`config.mk`:
```
export PLATFORM = ihp-sg13g2
export DESIGN_NAME = rob_flat
export DESIGN_NICKNAME = d
export VERILOG_FILES = /design/src/rtl/rob_pkg.sv /design/src/rtl/rob_if.sv /design/src/rtl/rob_retire_sel.sv /design/src/rtl/rob.sv /design/src/flat_wrapper.sv
export SDC_FILE = /design/constraint.sdc
export NUM_CORES = 2
export LEC_CHECK = 0
export BUFFER_PORTS_ARGS = -buffer_cell sg13g2_buf_2
export CAP_MARGIN = 20
export CELL_PAD_IN_SITES_DETAIL_PLACEMENT = 1
export CELL_PAD_IN_SITES_GLOBAL_PLACEMENT = 1
export CORE_UTILIZATION = 45
export DETAILED_ROUTE_END_ITERATION = 16
export GPL_ROUTABILITY_DRIVEN = 0
export GPL_TIMING_DRIVEN = 0
export MAX_ROUTING_LAYER = Metal4
export PLACE_DENSITY_LB_ADDON = 0.15
export REMOVE_ABC_BUFFERS = 1
export SYNTH_ARGS = -nofsm -noshare
export SYNTH_HDL_FRONTEND = slang
export SYNTH_HIERARCHICAL = 1
export SYNTH_SLANG_ARGS = --single-unit
export TNS_END_PERCENT = 10
```
`constraint.sdc`:
```
create_clock -name i_clock -period 5.8 [get_ports i_clock]
set_clock_uncertainty 0.15 [all_clocks]
set_input_delay 0.87 -clock i_clock [delete_from_list [all_inputs] [get_ports i_clock]]
set_output_delay 0.87 -clock i_clock [all_outputs]
set_load 0.02 [all_outputs]
```
`src/rtl/rob_pkg.sv`:
```
// Shared types for the reorder buffer: physical register tag, FSM state and entry record.
package rob_pkg;

  localparam int unsigned PHY_REG_W = 7;

  typedef logic [PHY_REG_W-1:0] phy_reg_t;

  typedef enum logic {
    NORMAL,
    REWIND
  } rob_state_e;

  typedef struct packed {
    logic     has_dst;
    phy_reg_t phy_dst;
    phy_reg_t phy_dst_old;
    logic     done;
    logic     mispredict;
  } rob_entry_t;

endpackage

```
`src/rtl/rob_if.sv`:
```
// Dispatch/complete/retire/rewind bundle between the rename/execute stages (master) and the ROB (slave).
interface rob_if #(
  parameter int unsigned SIZE  = 32,
  parameter int unsigned WIDTH = 2
);
  import rob_pkg::*;

  localparam int unsigned IDX_LEN = $clog2(SIZE);
  localparam int unsigned RC_LEN  = $clog2(WIDTH + 1);

  logic [WIDTH-1:0]              dispatch_valid;
  logic [WIDTH-1:0]              dispatch_has_dst;
  phy_reg_t [WIDTH-1:0]          dispatch_phy_dst;
  phy_reg_t [WIDTH-1:0]          dispatch_phy_dst_old;
  logic                          dispatch_ready;
  logic [WIDTH-1:0][IDX_LEN-1:0] dispatch_rob_idx;

  logic [WIDTH-1:0]              complete_valid;
  logic [WIDTH-1:0][IDX_LEN-1:0] complete_rob_idx;
  logic [WIDTH-1:0]              complete_mispredict;

  logic [WIDTH-1:0]              retire_valid;
  phy_reg_t [WIDTH-1:0]          retire_phy_dst_old;
  logic [RC_LEN-1:0]             retire_count;

  logic [WIDTH-1:0]              rewind_valid;
  phy_reg_t [WIDTH-1:0]          rewind_phy_dst;
  logic                          rewind_busy;

  modport master (
    output dispatch_valid, dispatch_has_dst, dispatch_phy_dst, dispatch_phy_dst_old,
    output complete_valid, complete_rob_idx, complete_mispredict,
    input  dispatch_ready, dispatch_rob_idx,
    input  retire_valid, retire_phy_dst_old, retire_count,
    input  rewind_valid, rewind_phy_dst, rewind_busy
  );

  modport slave (
    input  dispatch_valid, dispatch_has_dst, dispatch_phy_dst, dispatch_phy_dst_old,
    input  complete_valid, complete_rob_idx, complete_mispredict,
    output dispatch_ready, dispatch_rob_idx,
    output retire_valid, retire_phy_dst_old, retire_count,
    output rewind_valid, rewind_phy_dst, rewind_busy
  );

endinterface

```
`src/rtl/rob_retire_sel.sv`:
```
// Picks the in-order commit run from head: consecutive done entries, ending after a mispredict.
module rob_retire_sel #(
  parameter int unsigned WIDTH = 2
) (
  input  logic             i_en,
  input  logic [WIDTH-1:0] i_avail,
  input  logic [WIDTH-1:0] i_done,
  input  logic [WIDTH-1:0] i_mispredict,
  output logic [WIDTH-1:0] o_mask,
  output logic             o_mispredict
);

  logic w_run;

  always_comb begin
    o_mask       = '0;
    o_mispredict = 1'b0;
    w_run        = i_en;
    for (int i = 0; i < WIDTH; i++) begin
      if (w_run && i_avail[i] && i_done[i]) begin
        o_mask[i] = 1'b1;
        if (i_mispredict[i]) begin
          o_mispredict = 1'b1;
          w_run        = 1'b0;
        end
      end else begin
        w_run = 1'b0;
      end
    end
  end

endmodule

```
`src/rtl/rob.sv`:
```
// Reorder buffer: in-order commit of out-of-order completions, with tail walk-back after a mispredict.
// Define ROB_COMPLETE_BYPASS_EN to let a completion to the head entry retire in the same cycle.
module rob #(
  parameter int unsigned SIZE  = 32,
  parameter int unsigned WIDTH = 2
) (
  input logic  i_clock,
  input logic  i_reset,
  rob_if.slave rob_bus
);
  import rob_pkg::*;

  localparam int unsigned IDX_LEN = $clog2(SIZE);
  localparam int unsigned CNT_LEN = $clog2(SIZE + 1);
  localparam int unsigned RC_LEN  = $clog2(WIDTH + 1);
  localparam logic [CNT_LEN-1:0] READY_MAX = CNT_LEN'(SIZE - WIDTH);

  rob_entry_t         r_entry [SIZE];
  logic [SIZE-1:0]    r_valid;
  logic [IDX_LEN-1:0] r_head;
  logic [IDX_LEN-1:0] r_tail;
  logic [CNT_LEN-1:0] r_count;
  rob_state_e         r_state;
  rob_state_e         w_state_next;

  logic               w_ready;
  logic [RC_LEN-1:0]  w_disp_run;
  logic [RC_LEN-1:0]  w_n_acc;
  logic [RC_LEN-1:0]  w_n_ret;
  logic [RC_LEN-1:0]  w_n_rw;
  logic [IDX_LEN-1:0] w_disp_idx [WIDTH];
  logic [IDX_LEN-1:0] w_ret_idx  [WIDTH];
  logic [IDX_LEN-1:0] w_rw_idx   [WIDTH];
  logic [WIDTH-1:0]   w_avail;
  logic [WIDTH-1:0]   w_done;
  logic [WIDTH-1:0]   w_misp;
  logic [WIDTH-1:0]   w_ret_mask;
  logic [WIDTH-1:0]   w_rw_act;
  logic               w_ret_misp;
  logic [CNT_LEN-1:0] w_count_next;

  // Valid lanes pack onto consecutive slots from tail, skipping idle lanes.
  always_comb begin
    w_ready    = (r_state == NORMAL) && (r_count <= READY_MAX);
    w_disp_run = '0;
    for (int i = 0; i < WIDTH; i++) begin
      w_disp_idx[i] = r_tail + IDX_LEN'(w_disp_run);
      if (rob_bus.dispatch_valid[i]) w_disp_run = w_disp_run + RC_LEN'(1);
    end
    w_n_acc = w_ready ? w_disp_run : '0;
  end

  always_comb begin
    for (int i = 0; i < WIDTH; i++) begin
      w_ret_idx[i] = r_head + IDX_LEN'(i);
      w_avail[i]   = (CNT_LEN'(i) < r_count) && r_valid[w_ret_idx[i]];
      w_done[i]    = r_entry[w_ret_idx[i]].done;
      w_misp[i]    = r_entry[w_ret_idx[i]].mispredict;
    end
`ifdef ROB_COMPLETE_BYPASS_EN
    for (int j = 0; j < WIDTH; j++) begin
      if (rob_bus.complete_valid[j] && !rob_bus.complete_mispredict[j] &&
          (rob_bus.complete_rob_idx[j] == r_head) && (r_state == NORMAL)) begin
        w_done[0] = 1'b1;
      end
    end
`endif
  end

  rob_retire_sel #(
    .WIDTH (WIDTH)
  ) u_retire_sel (
    .i_en         (r_state == NORMAL),
    .i_avail      (w_avail),
    .i_done       (w_done),
    .i_mispredict (w_misp),
    .o_mask       (w_ret_mask),
    .o_mispredict (w_ret_misp)
  );

  // Rewind lane 0 is the youngest entry (tail - 1).
  always_comb begin
    w_n_ret = '0;
    w_n_rw  = '0;
    for (int i = 0; i < WIDTH; i++) begin
      w_rw_idx[i] = r_tail - IDX_LEN'(i + 1);
      w_rw_act[i] = (r_state == REWIND) && (CNT_LEN'(i) < r_count);
      if (w_ret_mask[i]) w_n_ret = w_n_ret + RC_LEN'(1);
      if (w_rw_act[i])   w_n_rw  = w_n_rw + RC_LEN'(1);
    end
    w_count_next = r_count + CNT_LEN'(w_n_acc) - CNT_LEN'(w_n_ret) - CNT_LEN'(w_n_rw);
  end

  always_ff @(posedge i_clock) begin
    if (i_reset) r_state <= NORMAL;
    else         r_state <= w_state_next;
  end

  always_comb begin
    w_state_next = r_state;
    case (r_state)
      NORMAL:  if (w_ret_misp) w_state_next = REWIND;
      REWIND:  if (w_count_next == '0) w_state_next = NORMAL;
      default: w_state_next = NORMAL;
    endcase
  end

  always_comb begin
    rob_bus.dispatch_ready     = !i_reset && w_ready;
    rob_bus.dispatch_rob_idx   = '0;
    rob_bus.retire_valid       = '0;
    rob_bus.retire_phy_dst_old = '0;
    rob_bus.retire_count       = i_reset ? '0 : w_n_ret;
    rob_bus.rewind_valid       = '0;
    rob_bus.rewind_phy_dst     = '0;
    rob_bus.rewind_busy        = !i_reset && (r_state == REWIND);
    if (!i_reset) begin
      for (int i = 0; i < WIDTH; i++) begin
        rob_bus.dispatch_rob_idx[i] = w_disp_idx[i];
        if (w_ret_mask[i] && r_entry[w_ret_idx[i]].has_dst) begin
          rob_bus.retire_valid[i]       = 1'b1;
          rob_bus.retire_phy_dst_old[i] = r_entry[w_ret_idx[i]].phy_dst_old;
        end
        if (w_rw_act[i] && r_entry[w_rw_idx[i]].has_dst) begin
          rob_bus.rewind_valid[i]   = 1'b1;
          rob_bus.rewind_phy_dst[i] = r_entry[w_rw_idx[i]].phy_dst;
        end
      end
    end
  end

  always_ff @(posedge i_clock) begin
    if (i_reset) begin
      r_head  <= '0;
      r_tail  <= '0;
      r_count <= '0;
      r_valid <= '0;
      for (int k = 0; k < SIZE; k++) r_entry[k] <= '0;
    end else begin
      for (int i = 0; i < WIDTH; i++) begin
        if (w_ready && rob_bus.dispatch_valid[i]) begin
          r_entry[w_disp_idx[i]] <= '{has_dst:     rob_bus.dispatch_has_dst[i],
                                      phy_dst:     rob_bus.dispatch_phy_dst[i],
                                      phy_dst_old: rob_bus.dispatch_phy_dst_old[i],
                                      done:        1'b0,
                                      mispredict:  1'b0};
          r_valid[w_disp_idx[i]] <= 1'b1;
        end
        if ((r_state == NORMAL) && rob_bus.complete_valid[i] &&
            r_valid[rob_bus.complete_rob_idx[i]]) begin
          r_entry[rob_bus.complete_rob_idx[i]].done       <= 1'b1;
          r_entry[rob_bus.complete_rob_idx[i]].mispredict <= rob_bus.complete_mispredict[i];
        end
        if (w_ret_mask[i]) r_valid[w_ret_idx[i]] <= 1'b0;
        if (w_rw_act[i])   r_valid[w_rw_idx[i]]  <= 1'b0;
      end
      r_head  <= r_head + IDX_LEN'(w_n_ret);
      r_tail  <= r_tail + IDX_LEN'(w_n_acc) - IDX_LEN'(w_n_rw);
      r_count <= w_count_next;
    end
  end

endmodule

```
`src/flat_wrapper.sv`:
```
// flat-port wrapper written by rule: the top's interface ports become plain ports
module rob_flat import rob_pkg::*;
#(
  parameter int unsigned SIZE  = 32,
  parameter int unsigned WIDTH = 2
)
  (i_clock, i_reset, rob_bus_dispatch_valid, rob_bus_dispatch_has_dst, rob_bus_dispatch_phy_dst, rob_bus_dispatch_phy_dst_old, rob_bus_complete_valid, rob_bus_complete_rob_idx, rob_bus_complete_mispredict, rob_bus_dispatch_ready, rob_bus_dispatch_rob_idx, rob_bus_retire_valid, rob_bus_retire_phy_dst_old, rob_bus_retire_count, rob_bus_rewind_valid, rob_bus_rewind_phy_dst, rob_bus_rewind_busy);
  rob_if #(.SIZE(SIZE), .WIDTH(WIDTH)) rob_bus_i ();
  input logic i_clock;
  input logic i_reset;
  input wire logic [$bits(rob_bus_i.dispatch_valid)-1:0] rob_bus_dispatch_valid;
  input wire logic [$bits(rob_bus_i.dispatch_has_dst)-1:0] rob_bus_dispatch_has_dst;
  input wire logic [$bits(rob_bus_i.dispatch_phy_dst)-1:0] rob_bus_dispatch_phy_dst;
  input wire logic [$bits(rob_bus_i.dispatch_phy_dst_old)-1:0] rob_bus_dispatch_phy_dst_old;
  input wire logic [$bits(rob_bus_i.complete_valid)-1:0] rob_bus_complete_valid;
  input wire logic [$bits(rob_bus_i.complete_rob_idx)-1:0] rob_bus_complete_rob_idx;
  input wire logic [$bits(rob_bus_i.complete_mispredict)-1:0] rob_bus_complete_mispredict;
  output wire logic [$bits(rob_bus_i.dispatch_ready)-1:0] rob_bus_dispatch_ready;
  output wire logic [$bits(rob_bus_i.dispatch_rob_idx)-1:0] rob_bus_dispatch_rob_idx;
  output wire logic [$bits(rob_bus_i.retire_valid)-1:0] rob_bus_retire_valid;
  output wire logic [$bits(rob_bus_i.retire_phy_dst_old)-1:0] rob_bus_retire_phy_dst_old;
  output wire logic [$bits(rob_bus_i.retire_count)-1:0] rob_bus_retire_count;
  output wire logic [$bits(rob_bus_i.rewind_valid)-1:0] rob_bus_rewind_valid;
  output wire logic [$bits(rob_bus_i.rewind_phy_dst)-1:0] rob_bus_rewind_phy_dst;
  output wire logic [$bits(rob_bus_i.rewind_busy)-1:0] rob_bus_rewind_busy;
  assign rob_bus_i.dispatch_valid = rob_bus_dispatch_valid;
  assign rob_bus_i.dispatch_has_dst = rob_bus_dispatch_has_dst;
  assign rob_bus_i.dispatch_phy_dst = rob_bus_dispatch_phy_dst;
  assign rob_bus_i.dispatch_phy_dst_old = rob_bus_dispatch_phy_dst_old;
  assign rob_bus_i.complete_valid = rob_bus_complete_valid;
  assign rob_bus_i.complete_rob_idx = rob_bus_complete_rob_idx;
  assign rob_bus_i.complete_mispredict = rob_bus_complete_mispredict;
  assign rob_bus_dispatch_ready = rob_bus_i.dispatch_ready;
  assign rob_bus_dispatch_rob_idx = rob_bus_i.dispatch_rob_idx;
  assign rob_bus_retire_valid = rob_bus_i.retire_valid;
  assign rob_bus_retire_phy_dst_old = rob_bus_i.retire_phy_dst_old;
  assign rob_bus_retire_count = rob_bus_i.retire_count;
  assign rob_bus_rewind_valid = rob_bus_i.rewind_valid;
  assign rob_bus_rewind_phy_dst = rob_bus_i.rewind_phy_dst;
  assign rob_bus_rewind_busy = rob_bus_i.rewind_busy;
  rob #(.SIZE(SIZE), .WIDTH(WIDTH)) u_core (.i_clock(i_clock), .i_reset(i_reset), .rob_bus(rob_bus_i));
endmodule
```
# ---- Word level (Yosys, flattened, before mapping)
# Memory sizes are Yosys's and may differ from the RTL's. A register that Yosys moved wholly into a read port is not among the register bits.
# Cells that the tools add are included.
dict set report word_totals {
  ff_bits 49
  ram_bits 544
  inputBits 48
  output_inout_bits 46
  mem_count 1
}
# memory words width rd rd_ports_with_merged_regs wr line_no
set mem_list {}
lappend mem_list {u_core.r_entry 32 17 4 1 32 rob.sv:18} ;# rob_entry_t r_entry [SIZE];
dict set report op_classes {
  add_sub_neg 13
  n_lt_le_gt_ge 17
  mux 90
  bitwise_logic 11
  reduce_logical 33
}
# operator n
set ops {}
lappend ops {{$mux W32} 11}
lappend ops {{$and A32 B32 Y32} 4}
lappend ops {{$not A32 Y32} 4}
lappend ops {{$mux W17} 4}
lappend ops {{$reduce_or A17 Y1} 4}
lappend ops {{$or A32 B32 Y32} 2}
lappend ops {{$lt A5 B6 Y1 const B} 8}
lappend ops {{$mux W1} 43}
lappend ops {{$demux W1 S5} 6}
lappend ops {{$ge A5 B1 Y1 const B} 6}
lappend ops {{$mux W14} 2}
lappend ops {{$mux W7} 4}
lappend ops {{$logic_and A1 B1 Y1} 27}
lappend ops {{$mux W5} 5}
lappend ops {{$bmux W1 S5} 4}
lappend ops {{$mux W2} 9}
lappend ops {{$lt A1 B6 Y1 const A} 2}
lappend ops {{$sub A6 B2 Y6} 2}
lappend ops {{$add A5 B2 Y5} 2}
lappend ops {{$mux W10} 1}
lappend ops {{$add A1 B1 Y2 const B} 3}
lappend ops {{$add A6 B2 Y6} 1}
lappend ops {{$le A6 B5 Y1 const B} 1}
lappend ops {{$logic_not A6 Y1} 1}
lappend ops {{8 further kinds} 8}

# ---- Depth between registers and ports, before layout
dict set report depth {
  word_depth 21
  depth_mapped 24
}

# ---- Hierarchy
# Netlist, hierarchy kept.
# mod n_inst cells_per_inst area_each_um2 seq_area_each_um2
set by_module_without_submodules {}
lappend by_module_without_submodules {rob 1 4373 74394.4 29050.4}
lappend by_module_without_submodules {rob_retire_sel 1 7 61.7 0.0}

# ---- Worst setup path before layout
# Ideal clock, no wire load.
dict set report synth_path {
  path_kind {register to output}
  start {reg u_core.r_head[1]}
  end {out rob_bus_retire_phy_dst_old[10]}
  t_arrival_ns 2.279
  required_time_ns 4.780
  path_slack_ns 2.501
  path_stages_with_launch 14
  path_cell_list {dfrbpq_1 > buf_4 > buf_2 > buf_2 > buf_2 > mux4_1 > mux4_1 > mux2_1 > nor3_2 > buf_16 > inv_1 > nor3_1 > buf_2 > nor2b_1}
}
dict set report synth_via {
  elab_chain_len 12
  word_cells_on_any_way 17
  cone_classes {add/sub (1); mux (8); reduce/logical (7); memory (1)}
}
# element line_no
set synth_rtl {}
lappend synth_rtl {{from (decl)} rob.sv:20} ;# logic [IDX_LEN-1:0] r_head;
lappend synth_rtl {{from (signal assigned)} rob.sv:157} ;# r_head <= r_head + IDX_LEN'(w_n_ret);
lappend synth_rtl {{branches (longest 7 deep; another with $add A5 B1 Y5)} --}
lappend synth_rtl {{$logic_and A1 B1 Y1 *} rob_retire_sel.sv:20} ;# if (w_run && i_avail[i] && i_done[i]) begin
lappend synth_rtl {{$mux W1 *} rob_retire_sel.sv:20}
lappend synth_rtl {{named net u_core.w_ret_mask[1]} rob.sv:37} ;# logic [WIDTH-1:0] w_ret_mask;
lappend synth_rtl {{$logic_and A1 B1 Y1 *} rob.sv:120} ;# if (w_ret_mask[i] && r_entry[w_ret_idx[i]].has_dst) begin
lappend synth_rtl {{$mux W7 *} rob.sv:120}
lappend synth_rtl {{$mux W14 *} rob.sv:117} ;# if (!i_reset) begin
lappend synth_rtl {{to (decl)} flat_wrapper.sv:21} ;# output wire logic [$bits(rob_bus_i.retire_phy_dst_old)-1:0] rob_bus_retire_phy_dst_old;
# Mark *: on every way through the listed nets, which the timed path passes. The select of a mux whose other input is x is not followed.

# ---- Worst setup path after layout
dict set report layout_path {
  start {reg u_core.r_head[3]}
  end {out rob_bus_retire_phy_dst_old[13]}
}
dict set report layout_via {
  word_cells_on_any_way 17
  cone_classes {add/sub (1); mux (8); reduce/logical (7); memory (1)}
}
# element line_no
set layout_rtl {}
lappend layout_rtl {{$add A5 B1 Y5} rob.sv:55} ;# w_ret_idx[i] = r_head + IDX_LEN'(i);
lappend layout_rtl {{$bmux W1 S5} rob.sv:56} ;# w_avail[i] = (CNT_LEN'(i) < r_count) && r_valid[w_ret_idx[i]];
lappend layout_rtl {{$mux W1 (implied by the code)} rob.sv:56}
lappend layout_rtl {{$logic_and A1 B1 Y1} rob.sv:56}
lappend layout_rtl {{named net u_core.w_avail[1]} rob.sv:34} ;# logic [WIDTH-1:0] w_avail;
lappend layout_rtl {{$logic_and A1 B1 Y1 (2 in series)} rob_retire_sel.sv:20}
lappend layout_rtl {{$mux W1} rob_retire_sel.sv:20}
lappend layout_rtl {{named net u_core.w_ret_mask[1]} rob.sv:37}
lappend layout_rtl {{$logic_and A1 B1 Y1} rob.sv:120}
lappend layout_rtl {{$mux W7} rob.sv:120}
lappend layout_rtl {{$mux W14} rob.sv:117}
# The timed path passes the listed nets, and every way through them passes these cells. The select of a mux whose other input is x is not followed.

==> results_dict.tcl <==
set metrics [dict create \
    cp.required_ns 4.78 \
    fin_nets 5212 \
    hold_depth 2 \
    holdPathEnd "u_core/r_entry[19][9]$_DFFE_PP_" \
    syn2layout_area_growth_pct 9.87 \
    leakage_nw 5090 \
    grt_pass1_vias 38900 \
    finish.utilization 0.498 \
    fp.dieH_um 442 \
    dp_hpwl_um 216000 \
    synthesis.instances 4380 \
    crit_family "buffers and inverters" \
    grt_setup_unrepaired "false" \
    status "complete, but fails checks" \
    path_class "flip-flop to output pin" \
    dr.first_iter.drc_count 4260 \
    via_per_inst 7.64 \
    reg2reg_from "u_core/r_head[3]$_SDFF_PP0_" \
    cts_buffers 92 \
    cts_tree "done" \
    drt_pass1_iterations 6 \
    setup_slack_ns 0.243 \
    finalCriticalPeriod_ns 5.56 \
    overflow 0 \
    maxCapViolations 0 \
    arrival_ns 4.54 \
    hold_violations 0 \
    violations "fanout limit" \
    crit_path_start_kind "flip-flop" \
    clk_latency_ns 0.35 \
    cts_max_path_buffers 3 \
    endpoint_kind "output pin" \
    postRouteAntennaNets 0 \
    vias 39500 \
    grt_antenna_before_repair 7 \
    total_power_mw 12.5 \
    ys_warn_count 5 \
    finalMaxSlewViolations 0 \
    synth-main-ff-cell "dfrbpq_1" \
    synth_area_um2 74500 \
    reg2regPathDepth 22 \
    slew_headroom 0.589 \
    wl_um 277000 \
    min-delay-start "u_core/r_entry[19][9]$_DFFE_PP_" \
    yosysTopAreaCell "dfrbpq_1" \
    cpPeakStageDelay_ns 0.53 \
    hold_path_class "flip-flop to flip-flop" \
    num_antenna_cells 0 \
    dp_worst_setup_slack_ns -1.09 \
    grt_max_degree 17 \
    io_pins 94 \
    cp_max_fo 8 \
    rows 107 \
    dieArea_um2 195000 \
    path_depth 18 \
    ff2ff_setup_slack_ns 0.75 \
    grt_use_total 0.247 \
    wire_per_inst_um 53.7 \
    clock-sinks 593 \
    max_freq_mhz 180 \
    path_common_cell "buf_1" \
    core_area_um2 164000 \
    hold_buffers 0 \
    holdWs_ns 0.145 \
    setup_viol 0 \
    drive_gt1_frac 0.0447 \
    synthTopCellsByArea "dfrbpq_1, mux4_1, nand2_1, a22oi_1, a221oi_1" \
    crit_buf_inv 10 \
    initial_core_util 0.453 \
    synth_largest_type_area_fraction 0.390 \
    htree_levels 4 \
    peakVddDrop_v 0.00596 \
    tightest_slew_ns 1.03 \
    p_per_area_nw_per_um2 153 \
    cpMaxStageDelayCell "buf_1" \
    synth_cell_types 42 \
    ys_seq_area_frac 0.390 \
    nWellTaps 0 \
    synth_area_per_cell_um2 17.0 \
    cts_root_buf "buf_16" \
    numPortBuffers 93 \
    final.period_utilization 0.958 \
    grt_pass1_wl_um 379000 \
    crit_path_cell_trace "buf_1 -> buf_1 -> inv_1 -> buf_1 -> buf_1 -> xnor2_1 -> buf_1 -> nor2_1 -> a22oi_1 -> a21oi_1 -> nand2_1 -> nor3_2 -> buf_2 -> inv_1 -> nor3_2 -> buf_8 -> nor2b_1 -> buf_2" \
    r2r-end "u_core/r_state$_SDFF_PP0_" \
    chipWidth_um 442 \
    drv_fanout 1 \
    drc_errors 0 \
    clk_pin_slew_ns 0.03 \
    ys_ff_latch 593 \
]
what timing repair did:
| item | in CTS | in global routing |
|---|---|---|
| pin swaps | 1 | 2 |
| setup endpoints to repair | 9 | 13 |
| gates cloned | 0 | 0 |
| setup buffers | 3 | 3 |
| gates resized for setup | 5 | 3 |
| hold endpoints to repair | 0 | 0 |
per-layer routing:
metal,global-route usage,wire length (um),vias up
Metal1,-,-,17400
Metal3,0.304,132000,2442
Metal2,0.411,122000,19600
Metal5,-,0,-
Metal4,0.0129,24200,0
tightest hold or removal path, cell delays in order (launching register included):
cell	delay, ns
dfrbpq_1	0.18
nand2_1	0.04
nand2_1	0.04
cells in the mapped netlist (40+ instances only):
cell type / n
buf_2: 213
nand2b_1: 71
a22oi_1: 519
buf_4: 149
a221oi_1: 150
nand2_1: 1058
nor2_1: 183
o21ai_1: 54
buf_1: 263
a21o_1: 40
a21oi_1: 175
mux2_1: 96
nor2b_1: 186
and2_1: 77
dfrbpq_1: 593
mux4_1: 313
metrics by stage:
step           cell area (um^2)  setup TNS (ns)  instances
2_1_floorplan             71600          -85.38       4302
3_3_place_gp              72400        -2157.21       4395
3_5_place_dp              77300           -7.85       5064
4_1_cts                   81800               0       5166
5_1_grt                   81800               0       5169
6_report                  81800               0       5169
worst max path at each step:
stage,from,slack [ns],to
final,u_core/r_head[3]$_SDFF_PP0_,0.24,rob_bus_retire_phy_dst_old[13]
after global routing,u_core/r_head[2]$_SDFF_PP0_,0.08,rob_bus_retire_phy_dst_old[13]
after CTS,u_core/r_head[0]$_SDFF_PP0_,0.005,rob_bus_retire_phy_dst_old[1]
after detailed placement,u_core/r_head[2]$_SDFF_PP0_,-1.09,rob_bus_retire_phy_dst_old[13]
after global placement,u_core/r_head[0]$_SDFF_PP0_,-6.71,rob_bus_retire_phy_dst_old[13]
after floorplan,u_core/r_head[0]$_SDFF_PP0_,-1.98,rob_bus_retire_phy_dst_old[10]
flip-flops by register name (all words and copies together), names as in the netlist:
name	count
u_core/r_entry	544
u_core/r_valid	32
u_core/r_count	6
u_core/r_head	5
u_core/r_tail	5
u_core/r_state	1
area by class of cell:
cell class / instances / area [um^2]
tie: 593 / 4300
timing repair buffer: 768 / 5780
fill: 11000 / 82600
inverter: 24 / 136
clock buffer: 98 / 4450
clock inverter: 1 / 5.44
sequential: 593 / 29100
multi-input combinational: 3092 / 38100
logic make-up (layout without fill, tap and decap cells):
family                 Yosys count  count (layout)  synth area share
AO/OA/AOI/OAI                  941             941             0.140
XOR/XNOR                        34              34           0.00663
buffers and inverters          694             891            0.0984
flip-flops                     593             593             0.390
multiplexers                   411             411             0.184
other                            1             593         0.0000975
AND/OR/NAND/NOR               1706            1706             0.180
cells in the final DEF (no fill, tap or decap), types with 5 or more instances in the layout:
master and count:
nor4_1 6, buf_2 99, a22oi_1 519, and3_1 11, nor2_1 182, dfrbpq_1 593, mux4_1 313, xor2_1 10
buf_1 666, mux2_1 96, nand3_1 30, nand4_1 7, a221oi_1 150, a21o_1 40, nand2_1 1058, and2_1 77
o21ai_1 54, or2_1 14, nor3_1 29, nand2_2 7, inv_1 22, tiehi 593, nand2b_1 71, nor2b_1 186
nor3_2 5, nand3b_1 9, xnor2_1 24, buf_16 98, a21oi_1 175
report_power, final:
| part | switching (mW) | internal (mW) |
|---|---|---|
| Clock | 1.40 | 2.46 |
| Combinational | 1.58 | 1.10 |
| Sequential | 0.140 | 5.86 |
Power figures use the tool's default switching activity.
